Note: the PDK is modified. The flow below ran on ASAP7 with modified .lib files, in which the cells' delays, pin capacitances and power were randomly rescaled. The results are therefore not those of the original ASAP7. The other PDK files (.lef, .gds, wire RC) are unchanged.

$ cat src/rtl/mux_arbiter_2to1_if.sv
// Bus bundle between the two requesters and the 2:1 operand/address arbiter.
// Optional macro ARB_PERF_CNT_EN adds the performance-counter outputs.
interface mux_arbiter_2to1_if #(
  parameter int unsigned WIDTH = 24
);
  localparam int unsigned PERF_W = 16;

  logic             Req0;
  logic             Req1;
  logic             Done0;
  logic             Done1;
  logic [WIDTH-1:0] Hyrja0;
  logic [WIDTH-1:0] Hyrja1;
  logic             Gnt0;
  logic             Gnt1;
  logic             S;
  logic [WIDTH-1:0] Dalja;
  logic             Busy;
`ifdef ARB_PERF_CNT_EN
  logic [PERF_W-1:0] PerfGnt0;
  logic [PERF_W-1:0] PerfGnt1;
  logic [PERF_W-1:0] PerfConflict;
`endif

`ifdef ARB_PERF_CNT_EN
  // Requester side: drives requests, releases and data; observes grants.
  modport master (
    output Req0, Req1, Done0, Done1, Hyrja0, Hyrja1,
    input  Gnt0, Gnt1, S, Dalja, Busy, PerfGnt0, PerfGnt1, PerfConflict
  );
  // Arbiter side.
  modport slave (
    input  Req0, Req1, Done0, Done1, Hyrja0, Hyrja1,
    output Gnt0, Gnt1, S, Dalja, Busy, PerfGnt0, PerfGnt1, PerfConflict
  );
`else
  // Requester side: drives requests, releases and data; observes grants.
  modport master (
    output Req0, Req1, Done0, Done1, Hyrja0, Hyrja1,
    input  Gnt0, Gnt1, S, Dalja, Busy
  );
  // Arbiter side.
  modport slave (
    input  Req0, Req1, Done0, Done1, Hyrja0, Hyrja1,
    output Gnt0, Gnt1, S, Dalja, Busy
  );
`endif
endinterface

$ cat src/rtl/mux_arbiter_2to1.sv
// Round-robin arbiter with bounded hold time that owns the select of the
// shared 2:1 operand/address mux (requester 0 = fetch, 1 = load/store).
// Optional macro ARB_PERF_CNT_EN adds saturating grant/conflict counters.
module mux_arbiter_2to1 #(
  parameter int unsigned WIDTH    = 24,
  parameter int unsigned HOLD_MAX = 4,
  parameter int unsigned CNT_W    = 3
) (
  input  logic Clock,
  input  logic Reset,
  mux_arbiter_2to1_if.slave bus
);

  localparam logic [1:0] ST_IDLE = 2'b00;
  localparam logic [1:0] ST_G0   = 2'b01;
  localparam logic [1:0] ST_G1   = 2'b10;

  localparam logic [CNT_W-1:0] HOLD_LAST = CNT_W'(HOLD_MAX - 1);
  localparam logic [WIDTH-1:0] DATA_ZERO = '0;

  logic [1:0]       state_q;
  logic [1:0]       state_nxt;
  logic [CNT_W-1:0] cnt_q;
  logic [CNT_W-1:0] cnt_nxt;
  logic             last_q;     // 1: requester 1 was granted most recently
  logic             last_nxt;
  logic             gnt0_q;
  logic             gnt1_q;
  logic             s_q;
  logic             busy_q;

  // State, hold counter, round-robin pointer and registered grant outputs.
  always_ff @(posedge Clock) begin
    if (Reset) begin
      state_q <= ST_IDLE;
      cnt_q   <= '0;
      last_q  <= 1'b1;
      gnt0_q  <= 1'b0;
      gnt1_q  <= 1'b0;
      s_q     <= 1'b0;
      busy_q  <= 1'b0;
    end else begin
      state_q <= state_nxt;
      cnt_q   <= cnt_nxt;
      last_q  <= last_nxt;
      gnt0_q  <= (state_nxt == ST_G0);
      gnt1_q  <= (state_nxt == ST_G1);
      s_q     <= (state_nxt == ST_G0);
      busy_q  <= (state_nxt != ST_IDLE);
    end
  end

  // Next-state: arbitration in IDLE, release/handoff/forced switch when granted.
  always_comb begin
    state_nxt = state_q;
    cnt_nxt   = cnt_q;
    last_nxt  = last_q;

    unique case (state_q)
      ST_IDLE: begin
        cnt_nxt = '0;
        if (bus.Req0 && bus.Req1) begin
          state_nxt = last_q ? ST_G0 : ST_G1;
        end else if (bus.Req0) begin
          state_nxt = ST_G0;
        end else if (bus.Req1) begin
          state_nxt = ST_G1;
        end
      end

      ST_G0: begin
        if (bus.Done0 || !bus.Req0) begin
          state_nxt = bus.Req1 ? ST_G1 : ST_IDLE;
        end else if (bus.Req1 && (cnt_q == HOLD_LAST)) begin
          state_nxt = ST_G1;
        end else if (bus.Req1) begin
          cnt_nxt = (cnt_q == HOLD_LAST) ? cnt_q : cnt_q + CNT_W'(1);
        end else begin
          cnt_nxt = '0;
        end
      end

      ST_G1: begin
        if (bus.Done1 || !bus.Req1) begin
          state_nxt = bus.Req0 ? ST_G0 : ST_IDLE;
        end else if (bus.Req0 && (cnt_q == HOLD_LAST)) begin
          state_nxt = ST_G0;
        end else if (bus.Req0) begin
          cnt_nxt = (cnt_q == HOLD_LAST) ? cnt_q : cnt_q + CNT_W'(1);
        end else begin
          cnt_nxt = '0;
        end
      end

      default: begin
        state_nxt = ST_IDLE;
        cnt_nxt   = '0;
      end
    endcase

    // Any grant change restarts the hold window and moves the round-robin pointer.
    if (state_nxt != state_q) begin
      cnt_nxt = '0;
      if (state_nxt == ST_G0) begin
        last_nxt = 1'b0;
      end else if (state_nxt == ST_G1) begin
        last_nxt = 1'b1;
      end
    end
  end

  assign bus.Gnt0  = gnt0_q;
  assign bus.Gnt1  = gnt1_q;
  assign bus.S     = s_q;
  assign bus.Busy  = busy_q;
  // Data follows the registered grant, so it never shows an ungranted requester.
  assign bus.Dalja = gnt0_q ? bus.Hyrja0 : (gnt1_q ? bus.Hyrja1 : DATA_ZERO);

`ifdef ARB_PERF_CNT_EN
  localparam int unsigned       PERF_W   = 16;
  localparam logic [PERF_W-1:0] PERF_MAX = '1;

  logic [PERF_W-1:0] perf_gnt0_q;
  logic [PERF_W-1:0] perf_gnt1_q;
  logic [PERF_W-1:0] perf_conf_q;
  logic              conflict;

  assign conflict = (bus.Req0 && !gnt0_q) || (bus.Req1 && !gnt1_q);

  // Saturating occupancy and waiting-requester counters.
  always_ff @(posedge Clock) begin
    if (Reset) begin
      perf_gnt0_q <= '0;
      perf_gnt1_q <= '0;
      perf_conf_q <= '0;
    end else begin
      if (gnt0_q && (perf_gnt0_q != PERF_MAX)) begin
        perf_gnt0_q <= perf_gnt0_q + PERF_W'(1);
      end
      if (gnt1_q && (perf_gnt1_q != PERF_MAX)) begin
        perf_gnt1_q <= perf_gnt1_q + PERF_W'(1);
      end
      if (conflict && (perf_conf_q != PERF_MAX)) begin
        perf_conf_q <= perf_conf_q + PERF_W'(1);
      end
    end
  end

  assign bus.PerfGnt0     = perf_gnt0_q;
  assign bus.PerfGnt1     = perf_gnt1_q;
  assign bus.PerfConflict = perf_conf_q;
`endif

  // Grants are mutually exclusive.
  gnt_mutex_a: assert property (@(posedge Clock) disable iff (Reset) !(gnt0_q && gnt1_q));

endmodule

$ cat src/flat_wrapper.sv
// flat-port wrapper written by rule: the top's interface ports become plain ports
module mux_arbiter_2to1_flat 
#(
  parameter int unsigned WIDTH    = 24,
  parameter int unsigned HOLD_MAX = 4,
  parameter int unsigned CNT_W    = 3
)
  (Clock, Reset, bus_Req0, bus_Req1, bus_Done0, bus_Done1, bus_Hyrja0, bus_Hyrja1, bus_Gnt0, bus_Gnt1, bus_S, bus_Dalja, bus_Busy);
  mux_arbiter_2to1_if #(.WIDTH(WIDTH)) bus_i ();
  input  logic Clock;
  input  logic Reset;
  input wire logic [$bits(bus_i.Req0)-1:0] bus_Req0;
  input wire logic [$bits(bus_i.Req1)-1:0] bus_Req1;
  input wire logic [$bits(bus_i.Done0)-1:0] bus_Done0;
  input wire logic [$bits(bus_i.Done1)-1:0] bus_Done1;
  input wire logic [$bits(bus_i.Hyrja0)-1:0] bus_Hyrja0;
  input wire logic [$bits(bus_i.Hyrja1)-1:0] bus_Hyrja1;
  output wire logic [$bits(bus_i.Gnt0)-1:0] bus_Gnt0;
  output wire logic [$bits(bus_i.Gnt1)-1:0] bus_Gnt1;
  output wire logic [$bits(bus_i.S)-1:0] bus_S;
  output wire logic [$bits(bus_i.Dalja)-1:0] bus_Dalja;
  output wire logic [$bits(bus_i.Busy)-1:0] bus_Busy;
  assign bus_i.Req0 = bus_Req0;
  assign bus_i.Req1 = bus_Req1;
  assign bus_i.Done0 = bus_Done0;
  assign bus_i.Done1 = bus_Done1;
  assign bus_i.Hyrja0 = bus_Hyrja0;
  assign bus_i.Hyrja1 = bus_Hyrja1;
  assign bus_Gnt0 = bus_i.Gnt0;
  assign bus_Gnt1 = bus_i.Gnt1;
  assign bus_S = bus_i.S;
  assign bus_Dalja = bus_i.Dalja;
  assign bus_Busy = bus_i.Busy;
  mux_arbiter_2to1 #(.WIDTH(WIDTH), .HOLD_MAX(HOLD_MAX), .CNT_W(CNT_W)) u_core (.Clock(Clock), .Reset(Reset), .bus(bus_i));
endmodule
$ cat config.mk
export PLATFORM = asap7
export DESIGN_NAME = mux_arbiter_2to1_flat
export DESIGN_NICKNAME = d
export VERILOG_FILES = /design/src/rtl/mux_arbiter_2to1_if.sv /design/src/rtl/mux_arbiter_2to1.sv /design/src/flat_wrapper.sv
export SDC_FILE = /design/constraint.sdc
export NUM_CORES = 1
export LEC_CHECK = 0
export ABC_AREA = 1
export BUFFER_PORTS_ARGS = -buffer_cell BUFx2_ASAP7_75t_R
export CORE_ASPECT_RATIO = 1.25
export CORE_MARGIN = 1
export CORE_UTILIZATION = 31
export CORNER = TC
export CTS_CLUSTER_DIAMETER = 30
export DETAILED_ROUTE_END_ITERATION = 10
export GPL_TIMING_DRIVEN = 0
export RECOVER_POWER = 25
export SETUP_SLACK_MARGIN = 20.0
export SYNTH_ARGS = -nofsm -noshare
export SYNTH_HDL_FRONTEND = slang
export SYNTH_SLANG_ARGS = --single-unit
export TC_NLDM_LIB_FILES = /design/modified/asap7sc7p5t_AO_RVT_TT_nldm_211120.lib /design/modified/asap7sc7p5t_INVBUF_RVT_TT_nldm_220122.lib /design/modified/asap7sc7p5t_OA_RVT_TT_nldm_211120.lib /design/modified/asap7sc7p5t_SIMPLE_RVT_TT_nldm_211120.lib /design/modified/asap7sc7p5t_SEQ_RVT_TT_nldm_220123.lib
$ cat constraint.sdc
# times in ps, capacitances in fF
create_clock -name Clock -period 400 [get_ports Clock]
set_clock_uncertainty 15 [all_clocks]
set_input_delay 80 -clock Clock [delete_from_list [all_inputs] [get_ports Clock]]
set_output_delay 80 -clock Clock [all_outputs]
set_load 1 [all_outputs]
$ cat asap7_excerpts/config.mk
# Some lines of asap7/config.mk
# The design's config.mk overrides what is set with ?=.
export DONT_USE_CELLS          = *x1p*_ASAP7* *xp*_ASAP7*
export DONT_USE_CELLS          += SDF* ICG*
export MIN_ROUTING_LAYER       ?= M2
export MIN_CLK_ROUTING_LAYER   ?= M4
export MAX_ROUTING_LAYER       ?= M7
$ cat asap7_excerpts/tech.lef
# Some lines of asap7/lef/asap7_tech_1x_201209.lef
LAYER M2
  TYPE ROUTING ;
  DIRECTION HORIZONTAL ;
  WIDTH 0.018 ;
  PITCH 0.045 0.036 ;
END M2
LAYER M3
  TYPE ROUTING ;
  DIRECTION VERTICAL ;
  PITCH 0.036 ;
  WIDTH 0.018 ;
END M3
LAYER M4
  TYPE ROUTING ;
  DIRECTION HORIZONTAL ;
  PITCH 0.048 ;
  WIDTH 0.024 ;
END M4
LAYER M5
  TYPE ROUTING ;
  DIRECTION VERTICAL ;
  PITCH 0.048 ;
  WIDTH 0.024 ;
END M5
LAYER M6
  TYPE ROUTING ;
  DIRECTION HORIZONTAL ;
  PITCH 0.064 ;
  WIDTH 0.032 ;
END M6
LAYER M7
  TYPE ROUTING ;
  DIRECTION VERTICAL ;
  PITCH 0.064 ;
  WIDTH 0.032 ;
  TYPE ROUTING ;
  DIRECTION VERTICAL ;
END M7
# Some lines of asap7/lef/asap7sc7p5t_28_R_1x_220121a.lef
SITE asap7sc7p5t
  CLASS CORE ;
  SIZE 0.054 BY 0.270 ;
END asap7sc7p5t
$ cat asap7_excerpts/setRC.tcl
# Some lines of asap7/setRC.tcl
# kohm/um and fF/um, for estimates until the routed wires are extracted.
set_layer_rc -layer M2 -resistance 4.62311E-02 -capacitance 1.84542E-01
set_layer_rc -layer M3 -resistance 3.63251E-02 -capacitance 1.53955E-01
set_layer_rc -layer M4 -resistance 2.03083E-02 -capacitance 1.89434E-01
set_layer_rc -layer M5 -resistance 1.93005E-02 -capacitance 1.71593E-01
set_layer_rc -layer M6 -resistance 1.18619E-02 -capacitance 1.76146E-01
set_layer_rc -layer M7 -resistance 1.25311E-02 -capacitance 1.47030E-01
set_wire_rc -signal -resistance 3.23151E-02 -capacitance 1.73323E-01
set_wire_rc -clock -resistance 5.13971E-02 -capacitance 1.44549E-01
$ cat asap7_excerpts/modified/cells.lib
/* modified .lib (not the original values) */
/* An excerpt, not the whole library; the values are the modified ones that the flow read. Cells:
   for some kinds of gate, the type with the most instances after synthesis of run 1. Some cells of
   the worst setup path after layout of run 1 are included. Delay tables are given for some arcs of
   that path, cut to the rows and columns near its slews and loads. Of an arc's conditions, only
   those that set its delay on the path are kept. The other tables are samples, cut to their first
   index points. Units and nominal conditions, the same in each file, are given once. Other cells,
   attributes and tables are omitted. */
/* /design/modified/asap7sc7p5t_AO_RVT_TT_nldm_211120.lib (modified) */
library (asap7sc7p5t_AO_RVT_TT_nldm_211120) {
  delay_model : table_lookup;
  capacitive_load_unit (1,ff);
  leakage_power_unit : "1pW";
  time_unit : "1ps";
  voltage_unit : "1V";
  nom_voltage : 0.7;
  lu_table_template (delay_template_7x7_x1) {
    variable_1 : input_net_transition;
    variable_2 : total_output_net_capacitance;
  }
  power_lut_template (power_template_7x7_x1) {
    variable_1 : input_transition_time;
    variable_2 : total_output_net_capacitance;
  }
  cell (AO22x1_ASAP7_75t_R) {
    area : 0.13122;
    leakage_power () {
      value : 73.4823;
    }
    pin (Y) {
      direction : output;
      function : "(A1 * A2) + (B1 * B2)";
      timing () {
        related_pin : "B1";
        timing_sense : positive_unate;
        timing_type : combinational;
        when : "(!A1 * A2 * B2)";
        cell_fall (delay_template_7x7_x1) {
          index_1 ("20, 40");
          index_2 ("0.72, 1.44, 2.88");
          values ( \
            "28.5682, 31.7806, 37.1574", \
            "34.5502, 37.7695, 43.1934" \
          );
        }
      }
      internal_power () {
        related_pin : "B2";
        when : "(!A1 * !A2 * B1)";
        rise_power (power_template_7x7_x1) {
          index_1 ("5, 10, 20");
          index_2 ("0.72, 1.44, 2.88");
          values ( \
            "0.136949, 0.142561, 0.147873", \
            "0.133214, 0.138254, 0.143685", \
            "0.126903, 0.13022, 0.135264" \
          );
        }
      }
    }
    pin (A1) {
      direction : input;
      capacitance : 0.41808;
      rise_capacitance : 0.41808;
      fall_capacitance : 0.417464;
    }
    pin (A2) {
      direction : input;
      capacitance : 0.457605;
      rise_capacitance : 0.45277;
      fall_capacitance : 0.457605;
    }
    pin (B1) {
      direction : input;
      capacitance : 0.444564;
      rise_capacitance : 0.444564;
      fall_capacitance : 0.43858;
    }
    pin (B2) {
      direction : input;
      capacitance : 0.474255;
      rise_capacitance : 0.474255;
      fall_capacitance : 0.474028;
    }
  }
}
/* /design/modified/asap7sc7p5t_INVBUF_RVT_TT_nldm_220122.lib (modified) */
library (asap7sc7p5t_INVBUF_RVT_TT_nldm_211120) {
  lu_table_template (delay_template_7x7_x1) {
    variable_1 : input_net_transition;
    variable_2 : total_output_net_capacitance;
  }
  cell (BUFx2_ASAP7_75t_R) {
    area : 0.0729;
    leakage_power () {
      value : 83.2199;
    }
    pin (Y) {
      direction : output;
      function : "A";
    }
    pin (A) {
      direction : input;
      capacitance : 0.496879;
      rise_capacitance : 0.496879;
      fall_capacitance : 0.496834;
    }
  }
  cell (BUFx6f_ASAP7_75t_R) {
    area : 0.1458;
    pin (Y) {
      direction : output;
      function : "A";
      timing () {
        related_pin : "A";
        timing_sense : positive_unate;
        timing_type : combinational;
        cell_rise (delay_template_7x7_x1) {
          index_1 ("5, 10, 20, 40");
          index_2 ("5.76, 11.52");
          values ( \
            "14.3727, 17.9448", \
            "15.8226, 19.3998", \
            "18.591, 22.1534", \
            "22.8402, 26.4417" \
          );
        }
      }
    }
    pin (A) {
      direction : input;
      capacitance : 1.11867;
      rise_capacitance : 1.11757;
      fall_capacitance : 1.11867;
    }
  }
  cell (INVx1_ASAP7_75t_R) {
    area : 0.04374;
    leakage_power () {
      value : 34.2764;
    }
    pin (Y) {
      direction : output;
      function : "!A";
    }
    pin (A) {
      direction : input;
      capacitance : 0.725316;
      rise_capacitance : 0.725316;
      fall_capacitance : 0.724987;
    }
  }
  cell (INVx2_ASAP7_75t_R) {
    area : 0.05832;
    pin (Y) {
      direction : output;
      function : "!A";
      timing () {
        related_pin : "A";
        timing_sense : negative_unate;
        timing_type : combinational;
        cell_fall (delay_template_7x7_x1) {
          index_1 ("10, 20");
          index_2 ("5.76, 11.52, 23.04");
          values ( \
            "11.027, 18.1518, 32.3104", \
            "13.7611, 20.8461, 35.0681" \
          );
        }
      }
    }
    pin (A) {
      direction : input;
      capacitance : 1.39559;
      rise_capacitance : 1.39559;
      fall_capacitance : 1.39418;
    }
  }
}
/* /design/modified/asap7sc7p5t_OA_RVT_TT_nldm_211120.lib (modified) */
library (asap7sc7p5t_OA_RVT_TT_nldm_211120) {
  lu_table_template (delay_template_7x7_x1) {
    variable_1 : input_net_transition;
    variable_2 : total_output_net_capacitance;
  }
  cell (OAI21x1_ASAP7_75t_R) {
    area : 0.11664;
    leakage_power () {
      value : 126.077;
    }
    pin (Y) {
      direction : output;
      function : "(!A1 * !A2) + (!B)";
      timing () {
        related_pin : "A1";
        timing_sense : negative_unate;
        timing_type : combinational;
        cell_rise (delay_template_7x7_x1) {
          index_1 ("5, 10, 20");
          index_2 ("0.72, 1.44");
          values ( \
            "8.47191, 10.8087", \
            "9.71585, 12.0761", \
            "12.2961, 14.7789" \
          );
        }
      }
    }
    pin (A1) {
      direction : input;
      capacitance : 1.25701;
      rise_capacitance : 1.25701;
      fall_capacitance : 1.23967;
    }
    pin (A2) {
      direction : input;
      capacitance : 1.07632;
      rise_capacitance : 1.07632;
      fall_capacitance : 1.07624;
    }
    pin (B) {
      direction : input;
      capacitance : 1.41328;
      rise_capacitance : 1.41086;
      fall_capacitance : 1.41328;
    }
  }
}
/* /design/modified/asap7sc7p5t_SIMPLE_RVT_TT_nldm_211120.lib (modified) */
library (asap7sc7p5t_SIMPLE_RVT_TT_nldm_211120) {
  lu_table_template (delay_template_7x7_x1) {
    variable_1 : input_net_transition;
    variable_2 : total_output_net_capacitance;
  }
  power_lut_template (power_template_7x7_x1) {
    variable_1 : input_transition_time;
    variable_2 : total_output_net_capacitance;
  }
  cell (NAND2x1_ASAP7_75t_R) {
    area : 0.08748;
    leakage_power () {
      value : 107.658;
    }
    pin (Y) {
      direction : output;
      function : "(!A) + (!B)";
      timing () {
        related_pin : "B";
        timing_sense : negative_unate;
        timing_type : combinational;
        cell_rise (delay_template_7x7_x1) {
          index_1 ("5, 10");
          index_2 ("1.44, 2.88, 5.76");
          values ( \
            "8.61195, 13.0081, 21.6187", \
            "9.87645, 14.2817, 22.9442" \
          );
        }
      }
      internal_power () {
        related_pin : "B";
        rise_power (power_template_7x7_x1) {
          index_1 ("5, 10");
          index_2 ("0.72, 1.44");
          values ( \
            "0.296659, 0.30846", \
            "0.284989, 0.294234" \
          );
        }
      }
    }
    pin (A) {
      direction : input;
      capacitance : 0.950576;
      rise_capacitance : 0.950576;
      fall_capacitance : 0.915812;
    }
    pin (B) {
      direction : input;
      capacitance : 0.950718;
      rise_capacitance : 0.949289;
      fall_capacitance : 0.950718;
    }
  }
  cell (NOR2x2_ASAP7_75t_R) {
    area : 0.1458;
    leakage_power () {
      value : 162.485;
    }
    pin (Y) {
      direction : output;
      function : "(!A * !B)";
      timing () {
        related_pin : "A";
        timing_sense : negative_unate;
        timing_type : combinational;
        cell_rise (delay_template_7x7_x1) {
          index_1 ("5, 10");
          index_2 ("1.44, 2.88, 5.76");
          values ( \
            "9.42473, 12.3153, 18.0024", \
            "10.9319, 13.8412, 19.5567" \
          );
        }
      }
    }
    pin (A) {
      direction : input;
      capacitance : 2.06595;
      rise_capacitance : 1.99302;
      fall_capacitance : 2.06595;
    }
    pin (B) {
      direction : input;
      capacitance : 2.19439;
      rise_capacitance : 2.19439;
      fall_capacitance : 2.18657;
    }
  }
  cell (XOR2x2_ASAP7_75t_R) {
    area : 0.16038;
    leakage_power () {
      value : 191.436;
    }
    pin (Y) {
      direction : output;
      function : "(A * !B) + (!A * B)";
      timing () {
        related_pin : "A";
        timing_sense : positive_unate;
        timing_type : combinational;
        when : "!B";
        cell_rise (delay_template_7x7_x1) {
          index_1 ("5, 10, 20");
          index_2 ("1.44, 2.88");
          values ( \
            "16.798, 19.6469", \
            "17.6777, 20.5247", \
            "19.3088, 22.1425" \
          );
        }
      }
    }
    pin (A) {
      direction : input;
      capacitance : 0.764295;
      rise_capacitance : 0.696492;
      fall_capacitance : 0.764295;
    }
    pin (B) {
      direction : input;
      capacitance : 0.806786;
      rise_capacitance : 0.806786;
      fall_capacitance : 0.8004;
    }
  }
}
/* /design/modified/asap7sc7p5t_SEQ_RVT_TT_nldm_220123.lib (modified) */
library (asap7sc7p5t_SEQ_RVT_TT_nldm_220123) {
  lu_table_template (delay_template_7x7) {
    variable_1 : input_net_transition;
    variable_2 : total_output_net_capacitance;
  }
  power_lut_template (passive_power_template_7x1) {
    variable_1 : input_transition_time;
  }
  cell (DFFHQNx1_ASAP7_75t_R) {
    area : 0.2916;
    leakage_power () {
      value : 151.626;
    }
    pin (QN) {
      direction : output;
      function : "IQN";
      timing () {
        related_pin : "CLK";
        timing_sense : non_unate;
        timing_type : rising_edge;
        cell_rise (delay_template_7x7) {
          index_1 ("5, 10, 20");
          index_2 ("0.72, 1.44, 2.88");
          values ( \
            "30.9445, 34.1606, 39.3986", \
            "32.0835, 35.3032, 40.5423", \
            "34.2339, 37.4546, 42.6932" \
          );
        }
      }
    }
    pin (CLK) {
      direction : input;
      capacitance : 0.550694;
      rise_capacitance : 0.550382;
      fall_capacitance : 0.550694;
      internal_power () {
        when : "(!D * !QN)";
        fall_power (passive_power_template_7x1) {
          index_1 ("5, 10, 20");
          values ( \
            "0.4935, 0.490548, 0.485475" \
          );
        }
      }
    }
    pin (D) {
      direction : input;
      capacitance : 0.648234;
      rise_capacitance : 0.648234;
      fall_capacitance : 0.644619;
    }
    ff (IQN,IQNN) {
      clocked_on : "CLK";
      next_state : "!D";
    }
  }
}
The following results are with the modified .lib, not the original.
Word-level counts from Yosys, hierarchy flattened
Index checks and enable logic that the tools add are counted.
{"block": "totals", "reg_bits": 9, "output_inout_bits": 28, "word_cells": 53}
{"block": "classes", "addsub": 1, "n_eq_ne": 10, "n_mux": 23, "reduce_logical": 13}
{"cell": "24-bit two-way mux", "n": 2}
{"cell": "3-bit two-way mux", "n": 7}
{"cell": "2-bit two-way mux", "n": 9}
{"cell": "2-bit != test, second input constant", "n": 4}
{"cell": "2-bit one-hot mux with 3 select lines", "n": 1}
{"cell": "3-bit one-hot mux with 2 select lines", "n": 1}
{"cell": "2-bit by 1-bit equality test with 1-bit output, second input constant", "n": 2}
{"cell": "2-bit equality test, second input constant", "n": 2}
{"cell": "4-bit AND reduction", "n": 1}
{"cell": "2-bit nonzero test", "n": 2}
{"cell": "3-bit by 1-bit adder with 3-bit output, second input constant", "n": 1}
{"cell": "3-bit by 2-bit equality test with 1-bit output, second input constant", "n": 1}
{"cell": "1-bit logical AND", "n": 3}
{"cell": "1-bit two-way mux", "n": 3}
{"cell": "1-bit logical NOT", "n": 2}
{"cell": "2-bit logical NOT", "n": 1}
{"cell": "1-bit logical OR", "n": 2}
{"cell": "2-bit != test", "n": 1}
{"cell": "2-bit AND reduction", "n": 1}
{"cell": "2-bit OR reduction", "n": 1}

Depth between registers and ports, before layout
Gate-level depths: netlist of run 1.
{"block": "depth", "word_depth": 8, "ltp_mapped": 10, "depth_no_buf": 9}

Worst setup path after synthesis of run 1
No wires, ideal clock.
{"block": "synth_timing", "path_kind": "flip-flop to output port", "start": "register u_core.gnt1_q (netlist: u_core.bus.Gnt1)", "end": "output port bus_Dalja[0]", "arrival_ps": 130.7, "slack_ps": 174.3, "stages_incl_launch_ff": 7, "n_path_buf": 2, "path_cell_list": "DFFHQNx1 > BUFx6f > INVx4 > NAND2x1 > INVx2 > BUFx2 > AO22x1"}
{"block": "synth_via", "elab_chain_len": 2}
{"element": "from (decl)", "line_no": "mux_arbiter_2to1.sv:28", "source": "logic gnt1_q;"}
{"element": "from (signal assigned)", "line_no": "mux_arbiter_2to1.sv:47", "source": "gnt1_q <= (state_nxt == ST_G1);"}
{"element": "24-bit two-way mux (2 in a row)", "line_no": "mux_arbiter_2to1.sv:117", "source": "assign bus.Dalja = gnt0_q ? bus.Hyrja0 : (gnt1_q ? bus.Hyrja1 : DATA_ZERO);"}
{"element": "to (decl)", "line_no": "flat_wrapper.sv:21", "source": "output wire logic [$bits(bus_i.Dalja)-1:0] bus_Dalja;"}
No other way between the ends.

Final worst setup path of run 1
Same ends and word-level chain as after synthesis.

The excerpt's cells in the synthesized netlist of run 1
{"cell": "AO22x1", "n": 24, "total_area_um2": 3.149}
{"cell": "NAND2x1", "n": 18, "total_area_um2": 1.575}
{"cell": "INVx1", "n": 12, "total_area_um2": 0.525}
{"cell": "INVx2", "n": 10, "total_area_um2": 0.583}
{"cell": "DFFHQNx1", "n": 7, "total_area_um2": 2.041}
{"cell": "OAI21x1", "n": 6, "total_area_um2": 0.700}
{"cell": "BUFx2", "n": 5, "total_area_um2": 0.364}
{"cell": "NOR2x2", "n": 4, "total_area_um2": 0.583}
{"cell": "XOR2x2", "n": 1, "total_area_um2": 0.160}
{"cell": "BUFx6f", "n": 1, "total_area_um2": 0.146}
{"cell": "other types (8)", "n": 25, "total_area_um2": 3.616}
{"cell": "total", "n": 113, "total_area_um2": 13.443}

Cell delays on the worst setup path of the routed design of run 1
Extracted parasitics: loads include the wires, and delays are computed at the effective capacitance, not at the whole load.
{"block": "layout_path_start", "path_kind": "flip-flop to output port", "launch_clk_at_ps": 30.6}
{"cell": "DFFHQNx1", "arc": "CLK to QN", "edge_in_out": "rise to rise", "wire_delay_in_ps": 0.0, "in_slew_ps": 13.4, "output_load_fF": 1.16, "cell_delay_ps": 34.7, "out_arrival_ps": 65.4}
{"cell": "BUFx6f", "arc": "A to Y", "edge_in_out": "rise to rise", "wire_delay_in_ps": 0.1, "in_slew_ps": 14.5, "output_load_fF": 8.74, "cell_delay_ps": 18.5, "out_arrival_ps": 84.0}
{"cell": "INVx4", "arc": "A to Y", "edge_in_out": "rise to fall", "wire_delay_in_ps": 0.5, "in_slew_ps": 15.2, "output_load_fF": 2.95, "cell_delay_ps": 6.5, "out_arrival_ps": 91.0}
{"cell": "NAND2x1", "arc": "B to Y", "edge_in_out": "fall to rise", "wire_delay_in_ps": 0.2, "in_slew_ps": 6.9, "output_load_fF": 1.46, "cell_delay_ps": 9.1, "out_arrival_ps": 100.3}
{"cell": "INVx2", "arc": "A to Y", "edge_in_out": "rise to fall", "wire_delay_in_ps": 0.1, "in_slew_ps": 19.1, "output_load_fF": 6.40, "cell_delay_ps": 13.7, "out_arrival_ps": 114.1}
{"cell": "BUFx2", "arc": "A to Y", "edge_in_out": "fall to fall", "wire_delay_in_ps": 0.7, "in_slew_ps": 20.2, "output_load_fF": 5.55, "cell_delay_ps": 26.2, "out_arrival_ps": 141.0}
{"cell": "AO22x1", "arc": "B1 to Y", "edge_in_out": "fall to fall", "wire_delay_in_ps": 0.7, "in_slew_ps": 20.7, "output_load_fF": 0.55, "cell_delay_ps": 28.0, "out_arrival_ps": 169.7}
{"cell": "BUFx2", "arc": "A to Y", "edge_in_out": "fall to fall", "wire_delay_in_ps": 0.0, "in_slew_ps": 9.7, "output_load_fF": 1.78, "cell_delay_ps": 17.4, "out_arrival_ps": 187.1}
{"block": "layout_path_end", "arrival_ps": 187.3, "required_time_ps": 305.0, "slack_ps": 117.7}

The following results are with the modified .lib, not the original.
==> results of run 1 <==
through the flow:
step	area, um2	util, %	hold slack [ps]	std cells
6_report	20.9	51.0	33.8	250
5_1_grt	20.9	51.0	35.6	250
4_1_cts	21.2	51.7	34.0	250
3_5_place_dp	20.9	51.0	33.6	246
3_3_place_gp	20.9	51.0	33.3	246
2_1_floorplan	13.4	-	31.4	113
layout make-up:
type                       count  share of cell area, %
multi-input combinational     75                   44.5
timing repair buffer          81                   28.3
sequential                     7                   9.78
tap                           52                   7.27
inverter                      25                   6.22
buffer                         6                   2.45
clock buffer                   4                   1.47
cell usage after synthesis:
cell	count
NOR2x1	1
OAI21x1	6
OA21x2	3
DFFHQNx1	7
INVx1	12
AOI21x1	1
INVx3	1
NAND3x1	6
NOR2x2	4
INVx4	2
NAND2x1	18
BUFx2	5
NAND3x2	2
AO22x1	24
BUFx6f	1
INVx2	10
XOR2x2	1
NAND2x2	9
registers in the layout (all words and copies together) (netlist names):
| signal | flops |
|---|---|
| u_core.cnt_q | 3 |
| u_core.bus.Busy | 1 |
| u_core.bus.Gnt0 | 1 |
| u_core.bus.Gnt1 | 1 |
| u_core.last_q | 1 |
cell families after synthesis:
group                     count (synthesis)  share of synthesized area (%)
DFF                                       7                           15.2
buffers and inverters                    31                           13.9
xor gates and xnor gates                  1                           1.19
and+or+nand+nor                          40                           38.0
AOI/OAI and AO/OA                        34                           31.8
tightest hold or removal path, stage by stage, from the launching register on:
cell	delay (ps)
DFFHQNx1	36
NAND3x1	8
INVx1	6
AOI21x1	7
cell usage in the layout (no fill, tap or decap), types with 2 or more instances in the layout:
cell,n
AO22x1,24
NOR2x1,2
NAND3x1,7
OAI21x1,6
OA21x2,3
NAND2x2,8
BUFx2,89
NOR2x2,3
INVx1,14
DFFHQNx1,7
INVx2,9
NAND2x1,19
layer usage:
metal	GRT usage (%)	share of wire (%)
M5	4.44	14
M4	3.45	16
M2	10.2	28
M6	0	0
M3	12.1	42
M7	0	0
path summary, 6_finish.rpt:
check / end / startpoint / cells after the start
worst min register to register: u_core.last_q / u_core.last_q / 3
worst min-delay path: u_core.last_q / u_core.last_q / 3
worst max-delay path: bus_Dalja[0] / u_core.bus.Gnt1 / 7
worst max register to register: u_core.cnt_q[0] / u_core.bus.Gnt0 / 8
power by group:
group	internal (uW)	leakage (uW)	switching, uW
Sequential	20.6	0.00103	1.94
Combinational	34.1	0.0120	29.5
Clock	12.2	0.000187	8.10
Total	67.0	0.0132	39.5
==> metrics.txt, run 1 <==
critical path type reg2out; global-route wire length before repair 576 um; Tmin final 282 ps; syn_nets 167; Total GRT Usage 6.15%; Core Box Area between 40 and 50 um2; Syn Inst Count 113; Starting Density 32.8%; Avg WL per Cell roughly 1.5 um; M3 wire len 157 um; critical-path cell list BUFx6f > INVx4 > NAND2x1 > INVx2 > BUFx2 > AO22x1 > BUFx2; Syn-to-layout area delta 55.2%; grt ovf 0; worst path bufs/invs 5; top cell type's share of synthesized area 23.4%; largest net degree at the start of global routing 12; Worst Path Arrival 187 ps; DIE AREA around 74 um2; Fillers 219; final net count 253; multi-input logic area 9.29 um2; GPL Wtd Cong 0.543; ant diodes 0; Crit-path slowest cell DFFHQNx1; Total Power 107 uW; Max Slew Vio Count 0; Yosys reg bits 7; hpwl dp 355 um; worst-skew pair later-pin latency 31 ps; total number of yosys warnings 1; internal reg-to-reg setup slack around 210 ps; Area contributors post-synth AO22x1, DFFHQNx1, NAND2x1; Pre-antenna DRT Iters 2; CTS tree done; pwr/cell area 5100 nW/um2; layout cell share with drive strength beyond 1 between 50 and 60%; CP dominant cell by count BUFx2; Detailed Route Iter0 Violations 33; final hold violations 0; vias in the first global route 1,310; setup TNS 0 ps; Tcrit/Tclk final 70.6%; clock-pin slew on the worst setup and hold paths 13 ps; drt total wl 373 um; Post-CTS Resized 0; setup violators final 0; delay-heaviest family, CP buffers and inverters; FP Rows 26; peak per-stage delay on the critical path 35 ps; M4 Wirelength 59 um; H-tree lvl count 1; Max clock buf depth 2; wire length on M2 104 um; Slew HR between 80% and 90%; Cell variety after synth 18; status complete, no violations; Die Width 7.89 um; RSZ-0062 raised after global routing false; worst slew pin tran 55.4 ps; clk root buf BUFx2; Die H 9.36 um; dpl ws roughly 150 ps; Synth Cell Area around 13 um2; sequential fraction of the synthesis area 15.2%; Max-Cap Viols 0; FF/Latch Area roughly 2.0 um2; postcts setup bufs 0; Via Count 1,256; Startpoint Class flip-flop; post-route antenna net violation count 0; Port Buffers 81; Syn Area/Cell 0.119 um2; worst-path maximum fanout 10; TritonCTS buffer count 3; drt via density 5.02; CTS Hold Bufs 0; final worst slack 118 ps; clk sink count 7; CP Capture Type output port; Max VDD drop ~0.0013 V; upper clock frequency limit 3540 MHz; dominant cell type by area after synthesis AO22x1; I/O Pins 82; Remaining DRCs 0; leakage power 0.0132 uW; required time of the worst setup path slightly above 300 ps; min-delay worst type reg2reg
Note: power is estimated with default switching activity, not from simulation.
==> run 2: changes to the inputs <==
==> constraint.sdc (replaced) <==
# times in ps, capacitances in fF
create_clock -name Clock -period 280 [get_ports Clock]
set_clock_uncertainty 15 [all_clocks]
set_input_delay 56 -clock Clock [delete_from_list [all_inputs] [get_ports Clock]]
set_output_delay 56 -clock Clock [all_outputs]
set_load 1 [all_outputs]
The following results are with the modified .lib, not the original.
==> run 2 against run 1 <==
Combinational power up 45%. Final area grew 0.49%. Highest routed layer unchanged. First-iteration DRC count fell by 15%. Largest cell class unchanged.
==> metrics.txt, run 2 (same netlist as run 1, synthesis figures left out) <==
min-delay worst type reg2reg; Inst Count DP 246 (unchanged); Syn-to-layout area delta 56.0%; sw frac 37.0% (-0.092 points); worst setup path start u_core.bus.Gnt1; vias in the first global route 1,310 (unchanged); worst-path maximum fanout 10 (unchanged); Total GRT Usage 6.15% (unchanged); CTS tree done; Layout Cells excl Fill 251 (+0.40%); Tmin final roughly 250 ps; M3 wire len 158 um (+0.64%); sequential group share of total power 21.0% (-0.2 points); worst hold start u_core.last_q; final worst slack 31.1 ps (-86.6 ps); hpwl dp 355 um (unchanged); pwr/cell area 7320 nW/um2 (+43%); wire length on M2 104 um (unchanged); M4 Wirelength 60 um (+1.7%); required time of the worst setup path 209 ps (-96 ps); CP Capture Type output port; H-tree lvl count 1 (unchanged); global-route wire length before repair 576 um (unchanged); Biggest register u_core.cnt_q; Max clock buf depth 2 (unchanged); Max Slew Vio Count 0 (unchanged); Slew HR 82.7% (about the same); Via Count 1,273 (+1.4%); clock network power share 18.9% (-0.2 points); Largest register FFs 3 (unchanged); worst-skew pair later-pin latency 31 ps (about the same); critical path type reg2out; RSZ-0062 raised after global routing false; drt via density 5.07 (+0.95%); Worst Path Arrival 178 ps (-9 ps); DIE AREA 73.8 um2 (unchanged); Pre-antenna DRT Iters 2 (unchanged); commonest cells after routing, fill and taps aside BUFx2, AO22x1, NAND2x1; Core Box Area 40.9 um2 (unchanged); Comb pwr share 60.1% (+0.4 points); Startpoint Class flip-flop; Starting Density 32.8% (unchanged); I/O Pins 82 (unchanged); drt total wl 374 um (+0.27%); final hold violations 0 (unchanged); Avg WL per Cell 1.49 um (-0.13%); GPL Wtd Cong 0.543 (unchanged); Die Width 7.89 um (unchanged); commonest non-fill, non-tap cell in the layout BUFx2; Psw 56.8 uW (+44%); clk sink count 7 (unchanged); Remaining DRCs 0 (unchanged); TritonCTS buffer count 3 (unchanged); Die H 9.36 um (unchanged); ant diodes 0 (unchanged); Detailed Route Iter0 Violations 28 (-15%); clk root buf BUFx2; final net count 254 (+0.40%); setup TNS 0 ps (unchanged); worst slew pin tran 55.4 ps (+0.00220 ps); layout cell share with drive strength beyond 1 60.8% (+1.2 points); dpl ws 54.7 ps (-96.0 ps); leakage power 0.0134 uW (+1.5%); Tcrit/Tclk final 88.9%; setup violators final 0 (unchanged); Int Power 96.7 uW (+44%); Max-Cap Viols 0 (unchanged); post-route antenna net violation count 0 (unchanged); CTS Hold Bufs 0 (unchanged); largest net degree at the start of global routing 12 (unchanged); reg2reg start u_core.cnt_q[0]; clock-pin slew on the worst setup and hold paths 13 ps (about the same); Max VDD drop 0.00182 V (+41%); upper clock frequency limit 4020 MHz; FP Rows 26 (unchanged); Port Buffers 81 (unchanged); status complete, no violations; grt ovf 0 (unchanged)
-- run 2: cell count changes in the layout (fill, tap and decap cells not counted), sizes merged --
cell / change
BUF: +1
-- run 2: power groups by stage --
stage	Clock [uW]	Combinational, uW	Sequential [uW]
3_3_place_gp	0	94.1	32.9
5_1_grt	30.4	96.6	32.4
2_1_floorplan	0	61.2	32.8
3_5_place_dp	0	94.3	33.0
6_report	29.1	92.2	32.2
4_1_cts	29.6	94.5	32.2
-- run 2: what timing repair did --
item,CTS,global route
setup buffers,0,1
resized for setup,0,2
endpoints found under the hold margin,0,0
setup endpoints to repair,0,20
-- run 2: final cells by class --
cell class | instances | area, um2
fillers | 224 | 20.0
multi-input cells | 75 | 9.21
repair buffers | 82 | 5.99
flip-flops and latches | 7 | 2.04
well taps | 52 | 1.52
inverters | 25 | 1.36
plain buffers | 6 | 0.539
clock buffers | 4 | 0.306
-- run 2: worst paths after layout --
kind / to / slack [ps] / cells past startpoint
hold reg to reg: u_core.last_q / 34 / 3
hold / removal: u_core.last_q / 34 / 3
setup reg to reg: u_core.cnt_q[0] / 89 / 8
setup / recovery: bus_Dalja[0] / 31 / 7
-- run 2: per-stage QoR --
step / area (um2) / hold WS [ps] / utilization, % / power [uW]
after floorplan: 13.4 / 31.4 / - / 93.9
after global placement: 20.9 / 33.3 / 51.0 / 127
after detailed placement: 20.9 / 33.6 / 51.0 / 127
after CTS: 21.2 / 34.0 / 51.7 / 156
after global routing: 21.0 / 35.6 / 51.2 / 159
final: 21.0 / 34.0 / 51.2 / 154
-- run 2: worst max-delay path, cell delays in order (launching register included) --
cell      delay (ps)
DFFHQNx1          35
BUFx6f            19
INVx4              7
NAND2x1            9
INVx2             11
BUFx3             21
AO22x1            26
BUFx2             17
-- run 2: metal layers --
layer  vias up  part of all wire, %  track usage (%)
M3         103                   42             12.1
M4          48                   16             3.45
M1         545                    -                -
M5           0                   14             4.44
M7           -                    0                0
M6           0                    0                0
M2         577                   28             10.2
==> run 3: changes to the inputs <==
--- a/config.mk
+++ b/config.mk
@@ -6,14 +6,15 @@
 export NUM_CORES = 1
 export LEC_CHECK = 0
 export ABC_AREA = 1
-export BUFFER_PORTS_ARGS = -buffer_cell BUFx2_ASAP7_75t_R
 export CORE_ASPECT_RATIO = 1.25
 export CORE_MARGIN = 1
-export CORE_UTILIZATION = 31
+export CORE_UTILIZATION = 48
 export CORNER = TC
 export CTS_CLUSTER_DIAMETER = 30
 export DETAILED_ROUTE_END_ITERATION = 10
+export DONT_BUFFER_PORTS = 1
 export GPL_TIMING_DRIVEN = 0
+export PLACE_DENSITY = 0.67
 export RECOVER_POWER = 25
 export SETUP_SLACK_MARGIN = 20.0
 export SYNTH_ARGS = -nofsm -noshare
The following results are with the modified .lib, not the original.
==> run 3 against run 2 <==
Critical path depth down 1. Via count is 28% lower. Clock power down 11%. Global-route usage is 0.57 points lower. Die area shrank 28%. Total power shrank 22%. Sequential share of layout area increased by 4.2 points. Combinational power is 32% lower. Largest cell class unchanged.
==> metrics.txt, run 3 (same netlist as run 1, synthesis figures left out) <==
status complete, no violations; Remaining DRCs 0 (unchanged); ant diodes 0 (unchanged); post-route antenna net violation count 0 (unchanged); critical-path cell list BUFx2 > INVx4 > NAND2x1 > INVx2 > BUFx2 > AO22x1; Detailed Route Iter0 Violations 5 (-82%); peak per-stage delay on the critical path 32 ps (-2 ps); Placed Area 14.7 um2 (-30%); CTS tree done; Worst Path Arrival 186 ps (+8 ps); Biggest register u_core.cnt_q; CTS Hold Bufs 0 (unchanged); delay-heaviest family, CP buffers and inverters; leakage power 0.00919 uW (-31%); GPL Wtd Cong 0.508 (-6.4%); CP Capture Type output port; Tcrit/Tclk final 91.7% (+2.8 points); commonest cells after routing, fill and taps aside AO22x1, NAND2x1, INVx1; Pre-antenna DRT Iters 2 (unchanged); Largest register FFs 3 (unchanged); hpwl dp 251 um (-29%); M3 wire len 106 um (-33%); DIE AREA 53.3 um2 (-28%); clk root buf BUFx2; Avg WL per Cell 1.64 um (+10%); drt via density 5.75 (+13%); Startpoint Class flip-flop; layout cell share with drive strength beyond 1 34.2% (-27 points); setup violators final 0 (unchanged); Max Slew Vio Count 0 (unchanged); critical path type reg2out; wire length on M2 56 um (-46%); Final Cell Area 14.6 um2 (-30%); Tmin final 257 ps (+7.81 ps); grt ovf 0 (unchanged); RSZ-0062 raised after global routing false; Crit-path slowest cell DFFHQNx1; Max VDD drop 0.00268 V (+47%); Slew HR 82.4% (-0.27 points); Starting Density 50.5% (+18 points); worst-path maximum fanout 10 (unchanged); vias in the first global route 1,021 (-22%); Total GRT Usage 5.58% (-0.57 points); FP Rows 21 (-19%); Die Width 6.73 um (-15%); Port Buffers 0 (-100%); worst slew pin tran 56.2 ps (+0.859 ps); Post-CTS Resized 0 (unchanged); Syn-to-layout area delta 8.68%; min-delay worst type in2reg; I/O Pins 82 (unchanged); drt total wl 261 um (-30%); required time of the worst setup path 209 ps (about the same); upper clock frequency limit 3900 MHz (-3.0%); final hold violations 0 (unchanged); M4 Wirelength 75 um (+25%); largest net degree at the start of global routing 12 (unchanged); TritonCTS buffer count 3 (unchanged); final net count 172 (-32%); Layout Cells excl Fill 159 (-37%); pwr/cell area 8230 nW/um2 (+12%); commonest non-fill, non-tap cell in the layout AO22x1; clk sink count 7 (unchanged); Inst Count DP 155 (-37%); clock-pin slew on the worst setup and hold paths 16 ps (+3 ps); CP dominant cell by count BUFx2; worst path bufs/invs 4 (-1); Core Box Area 26.6 um2 (-35%); H-tree lvl count 1 (unchanged); Die H 7.92 um (-15%); global-route wire length before repair 381 um (-34%); setup TNS 0 ps (unchanged); postcts setup bufs 0 (unchanged); Via Count 914 (-28%); Max-Cap Viols 0 (unchanged); worst-skew pair later-pin latency 32 ps (about the same); Max clock buf depth 2 (unchanged)
==> run 3: worst reg2reg max path, stage delays in order, from the launching register on <==
cell and delay [ps]:
DFFHQNx1 47, INVx2 10, NAND3x1 17, OAI21x1 21
INVx1 10, NAND2x1 15, NAND2x2 10, NAND3x1 29
NOR2x2 16
==> run 3: final cells by class <==
| type | count | area, um2 |
|---|---|---|
| Buffer | 6 | 0.437 |
| Clock buffer | 3 | 0.219 |
| Clock inverter | 1 | 0.0583 |
| Fill cell | 140 | 12.0 |
| Inverter | 25 | 1.36 |
| Multi-Input combinational cell | 75 | 9.27 |
| Sequential cell | 7 | 2.04 |
| Tap cell | 42 | 1.22 |
==> run 3: path summary, 6_finish.rpt <==
path | startpoint | end | slack, ps | cells after the start
hold reg to reg | u_core.last_q | u_core.last_q | 34 | 3
setup / recovery | u_core.bus.Gnt1 | bus_Dalja[19] | 23 | 6
setup reg to reg | u_core.cnt_q[0] | u_core.cnt_q[0] | 87 | 8
hold / removal | Reset | u_core.bus.Busy | 28 | 3
==> run 3: metal layers <==
metal  global-route usage (%)  share of wire (%)  vias up
M1                          -                  -      381
M2                       6.95                 21      409
M3                       11.4                 41       96
M4                       5.83                 29       28
M5                       3.57                8.4        0
M6                          0                  0        0
M7                          0                  0        -
==> run 3: power breakdown <==
group          switching, uW  internal [uW]  total, uW
sequential              2.69           29.4       32.1
combinational           35.2           27.1       62.3
clock                   12.9           12.9       25.8
==> run 3: per-stage QoR <==
| stage | utilization (%) | power, uW | hold slack [ps] | worst slack, ps |
|---|---|---|---|---|
| after global placement | 55.1 | 98.0 | 33.5 | 69.8 |
| after CTS | 56.1 | 124 | 30.9 | 33.3 |
| after floorplan | - | 93.9 | 31.4 | 78.3 |
| after detailed placement | 55.1 | 98.4 | 34.0 | 69.5 |
| final | 54.8 | 120 | 27.9 | 23.3 |
| after global routing | 54.8 | 125 | 27.2 | 16.4 |
